--- config.mk ---
export PLATFORM = asap7
export DESIGN_NAME = results_receiver
export DESIGN_NICKNAME = d
export VERILOG_FILES = /design/src/rtl/results_receiver.sv
export SDC_FILE = /design/constraint.sdc
export NUM_CORES = 2
export LEC_CHECK = 0
export BUFFER_PORTS_ARGS = -buffer_cell BUFx2_ASAP7_75t_R
export CAP_MARGIN = 20
export CELL_PAD_IN_SITES_DETAIL_PLACEMENT = 0
export CELL_PAD_IN_SITES_GLOBAL_PLACEMENT = 1
export CORE_MARGIN = 1
export CORE_UTILIZATION = 30
export CORNER = BC
export CTS_CLUSTER_SIZE = 20
export DETAILED_ROUTE_END_ITERATION = 7
export PLACE_DENSITY_LB_ADDON = 0.1
export SLEW_MARGIN = 20
export SYNTH_ARGS = -nofsm -noshare
export SYNTH_HDL_FRONTEND = slang
export SYNTH_SLANG_ARGS = --single-unit
export TNS_END_PERCENT = 1
--- constraint.sdc ---
# times in ps, capacitances in fF
create_clock -name sys_clk -period 290 [get_ports sys_clk]
set_input_delay 58 -clock sys_clk [delete_from_list [all_inputs] [get_ports sys_clk]]
set_output_delay 58 -clock sys_clk [all_outputs]
set_load 3 [all_outputs]
--- src/rtl/results_receiver.sv ---
// Receive side of the correlator result link: reassembles 48 UART bytes into six
// 64-bit sums and publishes them as one atomic frame, with an inter-byte timeout.
module results_receiver #(
    parameter int TIMEOUT_CYCLES = 100000
) (
    input  logic        sys_clk,
    input  logic        sys_rst,
    input  logic        valid,
    input  logic [7:0]  Byte_in,
    input  logic        clear,
    output logic [63:0] sum_x_2,
    output logic [63:0] sum_y_2,
    output logic [63:0] sum_xy,
    output logic [63:0] sum_xy90,
    output logic [63:0] sum_y90_2,
    output logic [63:0] sum_y_y90,
    output logic        frame_valid,
    output logic        frame_err,
    output logic        busy,
    output logic [5:0]  byte_idx
);

    localparam int               CNT_W    = (TIMEOUT_CYCLES > 1) ? $clog2(TIMEOUT_CYCLES) : 1;
    localparam logic [CNT_W-1:0] CNT_LAST = CNT_W'(TIMEOUT_CYCLES - 1);
    localparam logic [5:0]       LAST_IDX = 6'd47;

    typedef enum logic [1:0] {
        S_IDLE,
        S_RECV,
        S_COMMIT
    } state_t;

    state_t           r_state;
    state_t           w_next_state;
    logic [63:0]      r_shift;
    logic [63:0]      r_shadow [6];
    logic [63:0]      r_sums   [6];
    logic [5:0]       r_byte_idx;
    logic [CNT_W-1:0] r_timer;
    logic             r_frame_valid;
    logic             r_frame_err;

    logic             w_accept;
    logic             w_timeout;
    logic             w_commit;
    logic [63:0]      w_word;

    // Words arrive MSB byte first, so each new byte enters at the bottom.
    assign w_word   = {r_shift[55:0], Byte_in};
    assign w_commit = (r_state == S_COMMIT);

    // NOTE: every signal gets a default before the case so no path leaves one unassigned (no latches).
    always_comb begin
        w_next_state = r_state;
        w_accept     = 1'b0;
        w_timeout    = 1'b0;
        if (clear) begin
            w_next_state = S_IDLE;
        end else begin
            unique case (r_state)
                S_IDLE: begin
                    if (valid) begin
                        w_accept     = 1'b1;
                        w_next_state = S_RECV;
                    end
                end
                S_RECV: begin
                    if (valid) begin
                        w_accept = 1'b1;
                        if (r_byte_idx == LAST_IDX) begin
                            w_next_state = S_COMMIT;
                        end
                    end else if (r_timer == CNT_LAST) begin
                        w_timeout    = 1'b1;
                        w_next_state = S_IDLE;
                    end
                end
                S_COMMIT: begin
                    if (valid) begin
                        w_accept     = 1'b1;
                        w_next_state = S_RECV;
                    end else begin
                        w_next_state = S_IDLE;
                    end
                end
                default: w_next_state = S_IDLE;
            endcase
        end
    end

    // NOTE: sequential state uses non-blocking assignments so every register samples pre-edge values.
    always_ff @(posedge sys_clk or negedge sys_rst) begin
        if (!sys_rst) begin
            r_state <= S_IDLE;
        end else begin
            r_state <= w_next_state;
        end
    end

    always_ff @(posedge sys_clk or negedge sys_rst) begin
        if (!sys_rst) begin
            // NOTE: the shadow and output arrays are small register files, reset explicitly so a
            // reset always leaves an all-zero frame visible.
            for (int i = 0; i < 6; i++) begin
                r_shadow[i] <= '0;
                r_sums[i]   <= '0;
            end
            r_shift       <= '0;
            r_byte_idx    <= '0;
            r_timer       <= '0;
            r_frame_valid <= 1'b0;
            r_frame_err   <= 1'b0;
        end else begin
            r_frame_valid <= w_commit;
            r_frame_err   <= w_timeout;

            // Publish happens even if clear arrives in the commit cycle.
            if (w_commit) begin
                for (int i = 0; i < 6; i++) begin
                    r_sums[i] <= r_shadow[i];
                end
            end

            if (clear || w_timeout) begin
                for (int i = 0; i < 6; i++) begin
                    r_shadow[i] <= '0;
                end
                r_shift    <= '0;
                r_byte_idx <= '0;
                r_timer    <= '0;
            end else if (w_accept) begin
                r_shift <= w_word;
                if (r_byte_idx[2:0] == 3'd7) begin
                    r_shadow[r_byte_idx[5:3]] <= w_word;
                end
                r_byte_idx <= (r_byte_idx == LAST_IDX) ? 6'd0 : r_byte_idx + 6'd1;
                r_timer    <= '0;
            end else if (r_state == S_RECV) begin
                if (r_timer != '1) begin
                    r_timer <= r_timer + CNT_W'(1);
                end
            end else begin
                r_timer <= '0;
            end
        end
    end

    assign sum_x_2     = r_sums[0];
    assign sum_y_2     = r_sums[1];
    assign sum_xy      = r_sums[2];
    assign sum_xy90    = r_sums[3];
    assign sum_y90_2   = r_sums[4];
    assign sum_y_y90   = r_sums[5];
    assign frame_valid = r_frame_valid;
    assign frame_err   = r_frame_err;
    assign busy        = (r_state == S_RECV);
    assign byte_idx    = r_byte_idx;

endmodule

==> run metrics <==
status=finished, final reports clean; DRC Markers=0; overall die width=45.1 um; TNS Setup=0 ps; FMAX=3570 MHz; Leak=345 nW; DR vias/cell=7.02; drt first pass iters=4; Clock Sinks=851; CTS max path bufs=3; Worst Tran Pin Value=154 ps; final wirelength=15,300 um; P&R area growth vs syn=17.2%; CTS tree=done; register bit total from synthesis=851; GPL Wtd Cong=0.538; Synth area leader=DFFASRHQNx1; Final Skew=8.64 ps; CTS buffer count=50; number of diodes=0; Distinct cells, synth=33; global-route wire length before repair=21,800 um; min Tclk post-route=280 ps; Worst EP required=359 ps; Worst setup SP type=flip-flop; Worst-path clk slew=14 ps; CTS H-tree lvls=2; unrepaired setup endpoints after global routing=no; HPWL Detailed=10,400 um; Syn Std Cell Area=557 sq um; Wirelength per Cell=2.93 um; Slew Limit Headroom=51.8%; Post-synth top cells=DFFASRHQNx1 (851), INVx1 (723), NAND2x1 (488); largest net degree at the start of global routing=106; Final Max Slew Viols=0; via count=36,600; Mean Syn Cell Area=0.152 sq um; crit share post-route=96.7%; root buf cell=BUFx16f; fill cell count=9,147; power per cell area=11,000 nW/um^2; VDD IR max=8.11 mV; most common cell in the synthesized netlist=DFFASRHQNx1; Cell Rows=159; Highest Signal Layer=M5; All-Layer GR Usage=8.73%; Initial Util=30.1%; antenna viol nets, final=0; M4 routed WL=1010 um; utilization after layout=35.3%; Worst-Skew Late Latency=79 ps; DRT M2 WL=6710 um; Worst Hold Class=primary input to flip-flop; Die ar.=2030 sq um; crit path capture type=flip-flop; # nets final=4,808; Critical Path AT=350 ps; asr flop ratio synth=100%; worst-path maximum fanout=72; Buffers on Ports=404; YS warnings=1; Initial DRC Count=915; top cell type's share of synthesized area=57.9%; Mapped Cells=3,657; Congestion Overflow GR=0; vias in the first global route=31,700; crit path kind=flip-flop to flip-flop; top cells by area, synth=DFFASRHQNx1 (58%), OA211x2 (8.2%), NAND2x1 (7.7%); max cap viols=0; Seq/Total Area, Yosys=57.9%; M3 WL=7220 um; Die Y=45.1 um; Final Hold Viols=0; share of cells above drive strength 1=31.2%; # IOs=405; Post-synth top flop=DFFASRHQNx1; Final setup viols=0; Core ar.=1850 sq um
[final timing paths]
path,slack [ps],start,depth (start not counted),end
max reg2reg,10,r_timer[0]$_DFFE_PN0P_,6,r_shadow[139]$_DFFE_PN0P_
max in group asynchronous,148,sys_rst,5,sum_y_2[63]$_DFFE_PN0P_
min in group asynchronous,21,sys_rst,3,r_shadow[352]$_DFFE_PN0P_
min,16,clear,3,r_timer[16]$_DFFE_PN0P_
max,10,r_timer[0]$_DFFE_PN0P_,6,r_shadow[139]$_DFFE_PN0P_
min reg2reg,37,r_shift[27]$_DFFE_PN0P_,1,r_shadow[35]$_DFFE_PN0P_
[state kept, by name, summed over array words and instances (netlist names)]
signal and flops:
r_timer 17, r_shadow 384, sum_y_y90 64, frame_err 1, r_state 2, byte_idx 6
r_shift 56, frame_valid 1, sum_y_2 64, sum_x_2 64, sum_y90_2 64, sum_xy90 64
sum_xy 64
[power breakdown]
group | switching, mW | internal, mW | total, mW | leakage [nW]
Clock | 1.63 | 2.62 | 4.25 | 26.2
Combinational | 0.320 | 0.0755 | 0.395 | 234
Sequential | 0.0816 | 2.43 | 2.51 | 84.8
[cell usage in the layout (no fill, tap or decap), drive strengths merged]
cell and n:
OR3 305, AOI21 1, AND4 5, XOR2 3
AOI211 1, BUF 634, OA21 385, OR2 53
AO22 5, OAI22 46, OR4 12, OR5 6
AND3 9, XNOR2 4, DFFASRHQN 851, OAI21 5
AO21 6, AND2 11, NAND2 488, INV 726
OA211 393, NOR3 2, NOR2 17, TIEHI 851
AND5 2
[area by class of cell]
| type | instances | area (sq um) | area share (%) |
|---|---|---|---|
| Tie cell | 851 | 37.2 | 5.70 |
| Timing Repair Buffer | 560 | 47.9 | 7.34 |
| Inverter | 723 | 31.7 | 4.85 |
| Multi-Input combinational cell | 1759 | 176 | 26.9 |
| Tap cell | 398 | 11.6 | 1.78 |
| Clock inverter | 3 | 0.233 | 0.0357 |
| Clock buffer | 74 | 25.6 | 3.92 |
| Sequential cell | 851 | 323 | 49.4 |
[metrics by stage]
step	hold slack [ps]	instance area [sq um]	instances	power (mW)	setup slack [ps]
2_1_floorplan	37.4	594	4507	2.83	59.5
3_3_place_gp	38.2	625	5126	2.97	22.9
3_5_place_dp	38.8	625	5126	2.97	24.1
4_1_cts	0.916	652	5217	7.23	10.4
5_1_grt	10.1	653	5219	7.39	0.287
6_report	15.5	653	5219	7.16	9.71
[worst max-delay path, cell delays in order, from the launching register on]
cell and delay (ps):
DFFASRHQNx1 53, OR3x2 35, OR5x1 42, NOR3x2 15
NOR2x2 17, BUFx6f 23, OA211x2 54
[cells by family (layout without fill, tap and decap cells)]
kind of cell | Yosys count | after routing | synth area share (%)
XOR/XNOR | 7 | 7 | 0.202
flip-flops | 851 | 851 | 57.9
other | 1 | 851 | 0.00785
AO/OA/AOI/OAI | 842 | 842 | 16.9
AND/OR/NAND/NOR | 910 | 910 | 14.5
buffers and inverters | 1046 | 1360 | 10.5
[repair_timing]
action	CTS	global route
cloned	0	0
setup endpoints to repair	1	135
hold buffers	12	0
resized for setup	1	4
endpoints found under the hold margin	50	0
setup buffers	2	0
pin swaps	0	25
[per-layer routing]
layer	track usage [%]	up-vias
M1	-	13000
M5	1.33	0
M4	2.17	317
M6	0	0
M7	0	-
M2	22.3	21700
M3	17.1	1540
No activity file was read; power rests on OpenSTA's default activity.
